[src/rtl/multi_chan_buf_stub.sv]
// N_CH independent valid/ready channels, each with a DEPTH-word first-word-fall-through FIFO,
// a write-side data transform and a wrapping completed-transfer counter.
module multi_chan_buf_stub #(
   parameter int N_CH   = 2,
   parameter int DATA_W = 8,
   parameter int DEPTH  = 4,
   parameter int MODE   = 0,
   parameter int CNT_W  = 16
) (
   input  logic                     clk,
   input  logic                     rst_n,
   input  logic [N_CH-1:0]          valid_i,
   output logic [N_CH-1:0]          ready_o,
   input  logic [N_CH*DATA_W-1:0]   data_i,
   output logic [N_CH-1:0]          valid_o,
   input  logic [N_CH-1:0]          ready_i,
   output logic [N_CH*DATA_W-1:0]   data_o,
   output logic [N_CH*CNT_W-1:0]    xfer_cnt_o
);

   localparam int AW = $clog2(DEPTH);
   localparam int OW = $clog2(DEPTH + 1);

   function automatic logic [DATA_W-1:0] xform(input logic [DATA_W-1:0] d);
      case (MODE)
         1:       return ~d;
         2:       return d + DATA_W'(1);
         default: return d;
      endcase
   endfunction

   for (genvar c = 0; c < N_CH; c++) begin : g_ch
      logic [DATA_W-1:0] mem [DEPTH];
      logic [AW-1:0]     wr_ptr;
      logic [AW-1:0]     rd_ptr;
      logic [OW-1:0]     count;
      logic [OW-1:0]     count_nxt;
      logic [CNT_W-1:0]  cnt_q;
      logic              rdy_q;
      logic              push;
      logic              pop;

      // A full FIFO keeps rdy_q low, so a same-cycle pop never admits a push.
      assign push = valid_i[c] && rdy_q;
      assign pop  = (count != '0) && ready_i[c];

      // NOTE: every branch of a combinational block must assign its outputs; the default
      // first keeps count_nxt from being inferred as a latch.
      always_comb begin
         count_nxt = count;
         if (push && !pop)
            count_nxt = count + OW'(1);
         else if (pop && !push)
            count_nxt = count - OW'(1);
      end

      // NOTE: the storage array is cleared on reset so data_o reads zero out of reset;
      // this is affordable only because DEPTH is capped at 16 words.
      always_ff @(posedge clk or negedge rst_n) begin
         if (!rst_n) begin
            for (int i = 0; i < DEPTH; i++) mem[i] <= '0;
         end else if (push) begin
            mem[wr_ptr] <= xform(data_i[c*DATA_W +: DATA_W]);
         end
      end

      // NOTE: sequential state uses non-blocking assignments so every register samples
      // pre-edge values regardless of statement order.
      always_ff @(posedge clk or negedge rst_n) begin
         if (!rst_n) begin
            wr_ptr <= '0;
            rd_ptr <= '0;
            count  <= '0;
            cnt_q  <= '0;
            rdy_q  <= 1'b0;
         end else begin
            if (push) wr_ptr <= wr_ptr + AW'(1);
            if (pop) begin
               rd_ptr <= rd_ptr + AW'(1);
               cnt_q  <= cnt_q + CNT_W'(1);
            end
            count <= count_nxt;
            rdy_q <= (count_nxt != OW'(DEPTH));
         end
      end

      assign ready_o[c]                   = rdy_q;
      assign valid_o[c]                   = (count != '0);
      assign data_o[c*DATA_W +: DATA_W]   = mem[rd_ptr];
      assign xfer_cnt_o[c*CNT_W +: CNT_W] = cnt_q;
   end

endmodule
[config.mk]
export PLATFORM = asap7
export DESIGN_NAME = multi_chan_buf_stub
export DESIGN_NICKNAME = d
export VERILOG_FILES = /design/src/rtl/multi_chan_buf_stub.sv
export SDC_FILE = /design/constraint.sdc
export NUM_CORES = 1
export LEC_CHECK = 0
export ABC_AREA = 1
export BUFFER_PORTS_ARGS = -buffer_cell BUFx2_ASAP7_75t_R
export CAP_MARGIN = 20
export CELL_PAD_IN_SITES_DETAIL_PLACEMENT = 1
export CELL_PAD_IN_SITES_GLOBAL_PLACEMENT = 2
export CORE_ASPECT_RATIO = 1.2
export CORE_MARGIN = 1.5
export CORE_UTILIZATION = 44
export CORNER = TC
export DETAILED_ROUTE_END_ITERATION = 10
export GPL_ROUTABILITY_DRIVEN = 0
export PLACE_DENSITY = 0.89
export SETUP_SLACK_MARGIN = 15.0
export SLEW_MARGIN = 10
export SYNTH_ARGS = -nofsm -noshare
export SYNTH_HDL_FRONTEND = slang
export SYNTH_SLANG_ARGS = --single-unit
[constraint.sdc]
# times in ps, capacitances in fF
create_clock -name clk -period 412 [get_ports clk]
set_input_delay 61.8 -clock clk [delete_from_list [all_inputs] [get_ports clk]]
set_output_delay 61.8 -clock clk [all_outputs]
set_load 5 [all_outputs]
* Word-level counts from Yosys, hierarchy flattened *
Cells that the tools add are included.

operators by class
  add/sub/neg operators = 10
  magnitude comparators = 6
  eq/ne operators = 2
  mux-type cells = 16
  bitwise gates (word level) = 4
  reduce and logical (&&, ||, !) cells = 16

operators with widths
  kind                     count
  $bwmux W32               2
  $mux W8                  6
  $add A16 B1 Y16 const B  2
  $bmux W8 S2              2
  $demux W8 S2             2
  $ge A3 B3 Y1 const B     4
  $mux W3                  4
  $not A2 Y3               4
  $logic_and A1 B1 Y1      10
  $add A2 B1 Y2 const B    4
  $add A3 B1 Y3 const B    2
  $lt A3 B1 Y1 const B     2
  $ne A3 B3 Y1 const B     2
  $reduce_bool A3 Y1       2
  $sub A3 B1 Y3 const B    2
  $logic_not A1 Y1         4

word-level totals
  bits in registers = 112
  input port bits = 22
  word-level logic and storage cells = 72

* Depth between registers and ports, before layout *
Gate-level depths: netlist of the first run.

  word-level depth = 6
  mapped depth = 9

* Worst setup path before layout of the first run *
No wires, ideal clock.

  kind = register to output
  start point = register g_ch[0].rd_ptr[1]
  end point = output data_o[6]
  arrival = 220.0 ps
  data required time = 350.2 ps
  setup slack = 130.2 ps
  cell stages (with the launch flop) = 6
  buffers on the path = 1
  path through = DFFASRHQNx1 > INVx1 > BUFx2 > AO21x1 > AO21x1 > NAND2x1

between the ends
  longest elaborated chain between the ends = 4

ends and longest elaborated chain
  item                                         line  RTL
  start, declared                              35    logic [AW-1:0] rd_ptr;
  start signal, assigned                       79    rd_ptr <= rd_ptr + AW'(1);
  $not A2 Y3 (implied by the code)             89    assign data_o[c*DATA_W +: DATA_W] = mem[rd_ptr];
  $bmux W8 S2                                  89
  $mux W8 (implied by the code) (2 in series)  89
  end, declared                                17    output logic [N_CH*DATA_W-1:0] data_o,

No other way between the ends. The select of a mux whose other input is x is not followed.

* Worst setup path after layout of the first run *
  start point = register g_ch[1].rd_ptr[1]
  end point = output data_o[12]

between the ends
  longest elaborated chain between the ends = 4

ends and longest elaborated chain
  item                                         line
  start, declared                              35
  start signal, assigned                       79
  $not A2 Y3 (implied by the code)             89
  $bmux W8 S2                                  89
  $mux W8 (implied by the code) (2 in series)  89

No other way between the ends. The select of a mux whose other input is x is not followed.

==> key figures, run 1 <==
Route
  – Final WL: 1600 um
  – Wl on M2: 595 um
  – DRC Markers: 0
  – Wire length on M4: 83 um
  – Drt wl/cell: 1.88 um
  – DR WL M3: 866 um
  – Vias: 5,269
  – Initial DRC Count: 93
  – First-pass DRT Iterations: 2
  – Top layer in use: M5
  – Routed vias/inst: 6.18
  – Detail Route Antenna Nets: 0

Synth
  – Xor and xnor fraction of the mapped netlist area: 5.57%
  – Seq/Total Area, Yosys: 50.8%
  – Post-synthesis adder-cell area fraction: 0%
  – Complex-gate fraction of the synthesized area: 17.2%
  – Simple-gate area share of the yosys netlist: 19.1%
  – Largest family of logic cells by synthesized area: simple AND/OR/NAND/NOR gates
  – Post-Synthesis Cells: 560
  – Synth warn: 1
  – Synthesized area: 83.6 sq um
  – Yosys cell types: 30
  – Syn_area_per_cell: 0.149 sq um
  – Number of synthesized register bits: 112

Worst setup path
  – Path depth of the worst reg2reg path: 8
  – Critical Path RT: 350 ps
  – Setup CP Type: register to output pin
  – Most common cell on crit path: AO21x1
  – Worst Path Max Fanout: 17
  – Slowest CP cell: DFFASRHQNx1
  – Reg2reg end: g_ch[1].rdy_q
  – Worst r2r src: g_ch[1].count[0]
  – Max incr delay on CP: 59 ps
  – Worst Setup End Kind: output pin
  – Worst setup SP type: register
  – R2r setup slk: 99 ps
  – CP arrival: 297 ps
  – CP cell instances: BUFx3 > INVx2 > AO21x1 > AO21x1 > NAND2x1 > BUFx2

Place
  – Port Buffers: 73
  – Dpl hpwl: 1160 um

Clock tree
  – CTS tree: done
  – CTS Buf Count: 9
  – Htree depth: 3
  – CTS root buffer: BUFx4
  – Worst-path clk slew: 32 ps
  – CTS Buffer Depth: 2
  – Worst skew pair latency: 67 ps
  – CTS Sinks: 112

Timing
  – Worst Tran Pin Value: 164 ps
  – Max frequency: 2790 MHz
  – Hold Vio Cnt, Final: 0
  – Clock skew: 5.12 ps
  – TNS Setup: 0 ps
  – Final Critical Period: 359 ps
  – Slew Viols, Final: 0
  – Unrepaired setup endpoints after global routing: false
  – Final Cycle Share: 87.1%
  – Final setup viols: 0
  – Max_slew headroom: 48.7%
  – WHS: 14.1 ps

Global routing
  – Vias in the first global route: 5,422
  – Total track usage: 7.03%
  – Largest net degree at the start of global routing: 50
  – First-pass GRT wire length: 2610 um
  – Final global-route overflow total: 0

Die
  – DIE WIDTH: 15.6 um
  – Core area: 186 sq um
  – Ports: 74
  – Die Area: 282 sq um
  – Die H: 18.1 um
  – Starting Density: 44.9%
  – FP Rows: 55

Finish
  – Area growth, synth to finish: 15.7%
  – Layout Nets: 760
  – Fillers: 1,259
  – Layout cell share with drive strength beyond 1: 20.8%
  – Diode count: 0

Hold path
  – HP Class: input port to register
  – Hold EP: g_ch[0].mem[22]
  – Hold depth: 2
  – Critical hold path startpoint: data_i[6]

Pwr
  – PD cells: 17,800 nW/um^2
  – Leakage: 0.0588 uW
  – VDD IR-drop max: 3.33 mV

Job
  – Max cap viols: 0

Status
  – Status: finished, final reports clean
[final cells by class]
type | instances | area (sq um) | area share (%)
inverters | 63 | 2.90 | 3.00
tie cells | 112 | 4.90 | 5.07
repair buffers | 84 | 6.34 | 6.56
clock inverters | 3 | 0.496 | 0.513
well taps | 110 | 3.21 | 3.32
clock buffers | 12 | 1.37 | 1.42
flip-flops and latches | 112 | 42.5 | 43.9
multi-input cells | 356 | 35.0 | 36.2
[placed cells by master (no fill, tap or decap), types with 3 or more instances in the layout]
master / synthesis / layout
AO21x1: 131 / 131
DFFASRHQNx1: 112 / 112
TIEHIx1: 1 / 112
NOR2x1: 94 / 94
BUFx2: 9 / 74
INVx1: 58 / 57
NAND2x1: 36 / 36
XOR2x2: 28 / 28
AND3x1: 16 / 16
OAI21x1: 11 / 11
BUFx3: 4 / 10
BUFx4: 0 / 9
AND2x2: 6 / 6
AOI21x1: 6 / 6
NAND2x2: 4 / 4
OA21x2: 4 / 4
OR3x1: 4 / 4
INVx3: 2 / 3
INVx2: 2 / 3
NAND3x1: 3 / 3
NOR3x1: 3 / 3
[metrics by stage]
| stage | area [sq um] | setup WS [ps] | cells | total power [uW] | utilization (%) |
|---|---|---|---|---|---|
| after CTS | 96.3 | 20.2 | 848 | 1730 | 51.8 |
| after floorplan | 88.4 | 130 | 671 | 1420 | - |
| after global routing | 96.7 | 38.8 | 852 | 1790 | 52.0 |
| final | 96.7 | 53.0 | 852 | 1720 | 52.0 |
| after global placement | 94.5 | 103 | 833 | 1550 | 50.8 |
| after detailed placement | 94.5 | 98.8 | 833 | 1560 | 50.8 |
[state kept, by name (all words and copies together) (netlist names)]
register and count:
g_ch.cnt_q 32, g_ch.count 6, g_ch.mem 64, g_ch.rd_ptr 4
g_ch.rdy_q 2, g_ch.wr_ptr 4
[routing by layer]
layer  global-route usage [%]  vias to the layer above
M7                          0                        -
M3                       15.8                      198
M4                       1.57                       56
M5                       2.22                        0
M1                          -                     2022
M2                       14.4                     2993
M6                          0                        0
[where the power goes]
part           leakage [uW]  internal [uW]  total, uW  switching, uW
logic                0.0372            408        923            515
registers            0.0195            514        632            118
clock network       0.00204           64.8        170            105
total                0.0588            986       1720            738
[worst max-delay path by stage]
stage	start	to	cells after the start
detailed placement	g_ch[1].rd_ptr[0]	data_o[9]	5
floorplan	g_ch[0].rd_ptr[1]	data_o[6]	5
global placement	g_ch[1].rd_ptr[0]	data_o[11]	5
global route	g_ch[1].rd_ptr[1]	data_o[12]	6
CTS	g_ch[1].rd_ptr[0]	data_o[11]	5
finish	g_ch[1].rd_ptr[1]	data_o[12]	6
[worst max-delay path: cells and delay by family (launching register included)]
kind / cells / cell delay, ps
and+or+nand+nor: 1 / 11
DFF: 1 / 59
buffers and inverters: 3 / 99
AOI/OAI and AO/OA: 2 / 56
[Yosys cell counts (all sizes together)]
library cell | n | area share, %
DFFASRHQN | 112 | 51
BUF | 28 | 3.8
AND2 | 8 | 0.98
NAND3 | 3 | 0.58
NOR3 | 3 | 0.58
NAND2 | 40 | 4.5
NOR2 | 96 | 10
OA22 | 1 | 0.17
AND3 | 16 | 1.7
XNOR2 | 1 | 0.19
XOR2 | 28 | 5.4
TIEHI | 1 | 0.052
INV | 63 | 3.5
OR3 | 4 | 0.42
AOI21 | 6 | 0.84
AO31 | 1 | 0.28
OA21 | 4 | 0.49
OAI22 | 1 | 0.17
OAI21 | 11 | 1.5
AO21 | 131 | 14
AND4 | 2 | 0.24
[timing repair]
action,4_1_cts,5_1_grt
gates resized for setup,0,1
setup endpoints to repair,0,8
hold buffers,0,1
setup buffers,0,3
endpoints found under the hold margin,0,1
[logic make-up after synthesis]
family          Yosys count
buf+inv                  91
xor+xnor                 29
other cells               1
compound gates          155
flops                   112
simple gates            172
Power figures use the tool's default switching activity.
==> run 2: changes to the inputs <==
ABC_AREA = 0   (was 1)
BUFFER_PORTS_ARGS = -buffer_cell BUFx4_ASAP7_75t_R   (was -buffer_cell BUFx2_ASAP7_75t_R)
CORE_UTILIZATION = 43   (was 44)
PLACE_DENSITY = 0.87   (was 0.89)
==> run 2 against run 1 <==
Clock power is 7% higher. Sequential share of layout area is 1.3 points lower. Critical path depth is 2 lower. Clock-buffer cell count is 1 higher. Die area is 2.6% higher. Fmax is 4.9% lower. Combinational power is 4.3% higher. Sequential cell count stayed put. Sequential power is 6.0% higher. Via count is 3.0% higher. Global-route usage is 0.062 points lower. Critical path type unchanged. Largest cell class unchanged.
==> key figures, run 2 <==
Worst setup path
  – CP arrival: 316 ps (+18 ps)
  – Worst setup SP type: register
  – Worst Path Max Fanout: 9 (-8)
  – Critical Path RT: 350 ps (about the same)
  – Setup CP Type: register to output pin
  – Setup crit start: g_ch[1].rd_ptr[1]
  – Worst Setup End Kind: output pin
  – Worst r2r src: g_ch[0].count[0]

Finish
  – Register area: 42.5 sq um (unchanged)
  – Max FFs per register: 64 (unchanged)
  – Multi-input gate area: 35.6 sq um (+1.6%)
  – Diode count: 0 (unchanged)
  – Area growth, synth to finish: 18.2%
  – Fillers: 1,287 (+2.2%)
  – Most frequent cells in the layout: DFFASRHQNx1, TIEHIx1, BUFx4
  – Fin area: 99.6 sq um (+3.0%)
  – Biggest regs: g_ch.mem (64), g_ch.cnt_q (32), g_ch.count (6)
  – Layout Nets: 759 (-0.13%)
  – Layout cell share with drive strength beyond 1: 27.9% (+7.1 points)
  – Top reg by flops: g_ch.mem

Job
  – Max cap viols: 0 (unchanged)

Synth
  – Post-synth top area share: 50.4% (-0.42 points)
  – Number of synthesized register bits: 112 (unchanged)
  – Count leader, synth: DFFASRHQNx1
  – Post-Synthesis Cells: 572 (+2.1%)
  – Asr flop ratio synth: 100% (unchanged)
  – Synthesized area: 84.3 sq um (+0.84%)
  – Synth warn: 1 (unchanged)
  – Area leader, netlist: DFFASRHQNx1
  – Seq/Total Area, Yosys: 50.4% (-0.42 points)
  – Top post-synthesis cells by area: DFFASRHQNx1, NAND2x1, OA21x2, XNOR2x2, AO21x1
  – Most instantiated cells after synthesis: DFFASRHQNx1, INVx1, NAND2x1
  – Predominant post-synthesis flop cell: DFFASRHQNx1
  – Yosys cell types: 28 (-6.7%)
  – Syn_area_per_cell: 0.147 sq um (-1.3%)

Place
  – Dpl hpwl: 1170 um (+1.4%)
  – Port Buffers: 73 (unchanged)
  – Worst slack, placed: 104 ps (+4.95 ps)
  – Placed Area: 97.6 sq um (+3.4%)

Timing
  – WHS: 11.1 ps (-2.98 ps)
  – Unrepaired setup endpoints after global routing: false
  – Worst Tran Pin Value: 181 ps (+16.8 ps)
  – Final setup viols: 0 (unchanged)
  – Slew Viols, Final: 0 (unchanged)
  – Setup WS post-layout: 34.6 ps (-18.5 ps)
  – Max frequency: 2650 MHz (-4.9%)
  – Clock skew: 5.49 ps (+0.372 ps)
  – Final Cycle Share: 91.6% (+4.5 points)
  – Max_slew headroom: 43.5% (-5.3 points)
  – Final Critical Period: 377 ps (+18.5 ps)
  – Hold Vio Cnt, Final: 0 (unchanged)
  – TNS Setup: 0 ps (unchanged)

Route
  – Detail Route Antenna Nets: 0 (unchanged)
  – Vias: 5,426 (+3.0%)
  – Drt wl/cell: 1.90 um (+1.5%)
  – First-pass DRT Iterations: 4 (+2)
  – Initial DRC Count: 157 (+69%)
  – Routed vias/inst: 6.35 (+2.7%)
  – DRC Markers: 0 (unchanged)
  – Final WL: 1630 um (+1.7%)

Global routing
  – First-pass GRT wire length: 2660 um (+1.8%)
  – Largest net degree at the start of global routing: 62 (+24%)
  – Vias in the first global route: 5,326 (-1.8%)
  – Final global-route overflow total: 0 (unchanged)
  – Total track usage: 6.97% (-0.062 points)

Clock tree
  – CTS Buf Count: 9 (unchanged)
  – CTS Sinks: 112 (unchanged)
  – Setup Fix Bufs, Post-CTS: 0 (unchanged)
  – Hold_buf cts: 0 (unchanged)
  – CTS root buffer: BUFx4
  – Worst skew pair latency: 68 ps (about the same)
  – Htree depth: 3 (unchanged)
  – CTS Buffer Depth: 2 (unchanged)
  – Post-CTS sizing: 0 (unchanged)
  – CTS tree: done
  – Worst-path clk slew: 31 ps (about the same)

Die
  – Ports: 74 (unchanged)
  – Die H: 18.3 um (+1.3%)
  – DIE WIDTH: 15.8 um (+1.3%)
  – Starting Density: 43.7% (-1.2 points)
  – Die Area: 289 sq um (+2.6%)
  – Core area: 193 sq um (+3.6%)
  – FP Rows: 56 (+1.8%)

Pwr
  – VDD IR-drop max: 3.38 mV (+1.4%)
  – PD cells: 18,200 nW/um^2 (+2.3%)
  – Leakage: 0.0618 uW (+5.2%)

Status
  – Status: finished, final reports clean

Hold path
  – HP Class: input port to async pin
[run 2: changes by cell type in the layout (fill, tap and decap cells not counted), moves of 24 or more]
cell,change
NOR2x1,-59
OA21x2,+48
INVx1,+24
BUFx2,-74
NAND2x1,+32
XNOR2x2,+27
AO21x1,-81
BUFx4,+73
[run 2: worst paths after layout]
check / depth (start not counted) / slack (ps) / end
max: 4 / 35 / data_o[10]
min: 1 / 11 / g_ch[0].rdy_q
max reg2reg: 4 / 102 / g_ch[0].cnt_q[11]
min reg2reg: 2 / 64 / g_ch[1].cnt_q[15]
max in group asynchronous: 2 / 274 / g_ch[0].cnt_q[9]
min in group clk: 2 / 19 / g_ch[1].mem[31]
[run 2: critical path: stages, from the launching register on]
cell and delay, ps:
DFFASRHQNx1 92, INVx1 46, OA211x2 53, AO21x1 24, BUFx4 32
[run 2: logic make-up (layout without fill, tap and decap cells)]
group	after synthesis	count (layout)	share of synthesized area [%]
DFF	112	112	50.4
xor gates and xnor gates	41	41	7.94
other	1	112	0.0519
buffers and inverters	115	174	7.35
AOI/OAI and AO/OA	132	132	15.7
and+or+nand+nor	171	171	18.6
[run 2: where the power goes]
part | switching, uW | total, uW | internal (uW) | leakage [uW]
Clock | 105 | 182 | 77.8 | 0.00240
Combinational | 475 | 963 | 489 | 0.0389
Sequential | 142 | 670 | 528 | 0.0205
[run 2: area by class of cell]
cell class	instances	share of cell area, %
repair buffers	77	7.95
tie cells	112	4.92
inverters	81	3.56
flip-flops and latches	112	42.6
clock inverters	3	0.264
clock buffers	13	1.65
multi-input cells	344	35.7
well taps	112	3.28
[run 2: per-stage QoR]
stage / instances / power (uW) / utilization (%)
2_1_floorplan: 683 / 1450 / -
3_3_place_gp: 838 / 1640 / 50.7
3_5_place_dp: 838 / 1650 / 50.7
4_1_cts: 854 / 1830 / 51.7
5_1_grt: 854 / 1890 / 51.7
6_report: 854 / 1820 / 51.7
[run 2: layer usage]
metal / share of wire [%] / wire, um / vias to the layer above / global-route usage (%)
M7: 0 / 0 / - / 0
M5: 2.8 / 46 / 0 / 2.01
M2: 37 / 604 / 3100 / 15.0
M4: 6.0 / 98 / 55 / 1.56
M6: 0 / 0 / 0 / 0
M3: 54 / 876 / 213 / 15.3
M1: - / - / 2058 / -
==> run 3: changes to the inputs <==
CAP_MARGIN = not set   (was 20)
CORE_UTILIZATION = 40   (was 43)
PLACE_DENSITY = 0.82   (was 0.87)
REMOVE_ABC_BUFFERS = 1   (was not set)
==> run 3 against run 2 <==
Sequential share of layout area fell by 0.11 points. Clock-buffer cell count rose by 3. Clock power rose by 5%. Global-route usage fell by 0.22 points. Final cell count rose by 0.47%. Die area rose by 6.2%. First-iteration DRC count rose by 6.4%.
==> key figures, run 3 (synthesis results as in run 2) <==
Timing
  – Hold Vio Cnt, Final: 0 (unchanged)
  – Final Cycle Share: 91.7% (+0.11 points)
  – Unrepaired setup endpoints after global routing: false
  – WHS: 7.80 ps (-3.27 ps)
  – Final Critical Period: 378 ps (+0.438 ps)
  – Max_slew headroom: 32.1% (-11 points)
  – Slew Viols, Final: 0 (unchanged)
  – Worst Tran Pin Value: 217 ps (+36.5 ps)
  – TNS Setup: 0 ps (unchanged)
  – Max frequency: 2650 MHz (-0.12%)
  – Setup WS post-layout: 34.1 ps (-0.438 ps)
  – Final setup viols: 0 (unchanged)
  – Clock skew: 4.30 ps (-1.19 ps)

Finish
  – Util after Layout: 48.2% (-3.5 points)
  – Most frequent cells in the layout: DFFASRHQNx1, TIEHIx1, BUFx4
  – Max FFs per register: 64 (unchanged)
  – Top reg by flops: g_ch.mem
  – Fillers: 1,339 (+4.0%)
  – Area growth, synth to finish: 18.5%
  – Layout Nets: 759 (unchanged)
  – Layout cell share with drive strength beyond 1: 27.9% (unchanged)
  – Diode count: 0 (unchanged)
  – Biggest regs: g_ch.mem (64), g_ch.cnt_q (32), g_ch.count (6)

Global routing
  – Largest net degree at the start of global routing: 70 (+13%)
  – First-pass GRT wire length: 2740 um (+3.0%)
  – Final global-route overflow total: 0 (unchanged)
  – Total track usage: 6.74% (-0.22 points)
  – Vias in the first global route: 5,459 (+2.5%)

Place
  – Dpl hpwl: 1190 um (+1.4%)
  – Worst slack, placed: 103 ps (-0.577 ps)
  – Port Buffers: 73 (unchanged)

Pwr
  – Leakage: 0.0621 uW (+0.44%)
  – PD cells: 18,300 nW/um^2 (+0.19%)
  – Pint: 1110 uW (+1.4%)
  – Reg power frac: 36.9% (about the same)
  – Clock power share: 10.6% (+0.6 points)
  – Combinational Power Share: 52.5% (-0.6 points)
  – VDD IR-drop max: 3.37 mV (-0.14%)
  – Sw Share: 39.2% (-0.56 points)
  – Net Sw Power: 714 uW (-0.97%)

Clock tree
  – Worst skew pair latency: 67 ps (about the same)
  – Post-CTS sizing: 0 (unchanged)
  – CTS Sinks: 112 (unchanged)
  – CTS Buf Count: 9 (unchanged)
  – CTS tree: done
  – CTS Buffer Depth: 2 (unchanged)
  – CTS root buffer: BUFx4
  – Hold_buf cts: 0 (unchanged)
  – Htree depth: 3 (unchanged)
  – Setup Fix Bufs, Post-CTS: 0 (unchanged)
  – Worst-path clk slew: 30 ps (about the same)

Worst setup path
  – R2r setup slk: 96 ps (-5 ps)
  – Max incr delay on CP: 69 ps (-23 ps)
  – Reg2reg end: g_ch[0].cnt_q[11]
  – Path depth of the worst reg2reg path: 4 (unchanged)
  – Worst setup SP type: register
  – Worst Path Max Fanout: 32 (+23)
  – WP buf/inv: 2 (unchanged)
  – Worst Setup End Kind: output pin
  – CP cell instances: BUFx3 > NAND2x1 > OA211x2 > AO21x1 > BUFx4
  – Worst r2r src: g_ch[0].count[0]
  – Setup CP Type: register to output pin
  – CP arrival: 316 ps (about the same)
  – Critical Path RT: 350 ps (about the same)
  – Delay-heaviest family, CP: buffers and inverters
  – Slowest CP cell: DFFASRHQNx1

Route
  – Wl on M2: 655 um (+8.4%)
  – Drt wl/cell: 1.93 um (+1.3%)
  – Wire length on M4: 109 um (+11%)
  – Vias: 5,397 (-0.53%)
  – Initial DRC Count: 167 (+6.4%)
  – First-pass DRT Iterations: 3 (-1)
  – DR WL M3: 841 um (-4.0%)
  – DRC Markers: 0 (unchanged)
  – Routed vias/inst: 6.29 (-1.0%)
  – Final WL: 1650 um (+1.8%)
  – Detail Route Antenna Nets: 0 (unchanged)

Die
  – Starting Density: 40.7% (-3.1 points)
  – Die Area: 307 sq um (+6.2%)
  – DIE WIDTH: 16.2 um (+3.0%)
  – Die H: 18.9 um (+3.1%)
  – Ports: 74 (unchanged)
  – FP Rows: 58 (+3.6%)
  – Core area: 207 sq um (+7.5%)

Job
  – Max cap viols: 0 (unchanged)

Status
  – Status: finished, final reports clean

Hold path
  – HP Class: input port to async pin
[run 3: power by group through the flow]
stage | clock, uW | combinational [uW] | sequential [uW]
4_1_cts | 198 | 963 | 678
6_report | 192 | 958 | 673
2_1_floorplan | 0 | 712 | 695
5_1_grt | 207 | 1010 | 686
3_5_place_dp | 0 | 958 | 689
3_3_place_gp | 0 | 947 | 684
[run 3: metal layers]
layer	global-route usage, %	vias to the layer above	share of wire [%]
M7	0	-	0
M6	0	0	0
M5	2.17	0	2.9
M4	1.83	44	6.6
M3	13.8	200	51
M2	15.1	3097	40
M1	-	2056	-
[run 3: worst max path at each step]
stage,cells after the start,slack [ps],from,endpoint
after floorplan,3,91,g_ch[0].rd_ptr[0],data_o[0]
final,5,34,g_ch[0].rd_ptr[0],data_o[7]
after detailed placement,4,103,g_ch[1].rd_ptr[1],data_o[9]
after CTS,4,23,g_ch[1].rd_ptr[1],data_o[9]
after global routing,5,19,g_ch[0].rd_ptr[0],data_o[7]
after global placement,4,107,g_ch[1].rd_ptr[1],data_o[11]
[run 3: area by class of cell]
class / count / area [sq um] / share of cell area [%]
inverter: 81 / 3.54 / 3.55
tie: 112 / 4.90 / 4.91
sequential: 112 / 42.5 / 42.5
timing repair buffer: 77 / 7.92 / 7.93
tap: 116 / 3.38 / 3.39
clock buffer: 16 / 2.06 / 2.06
multi-input combinational: 344 / 35.6 / 35.6
[run 3: through the flow]
stage	instances	cell area, sq um	total power [uW]
global route	858	99.8	1900
detailed placement	841	97.7	1650
CTS	857	99.7	1840
finish	858	99.8	1820
floorplan	649	86.5	1410
global placement	841	97.7	1630
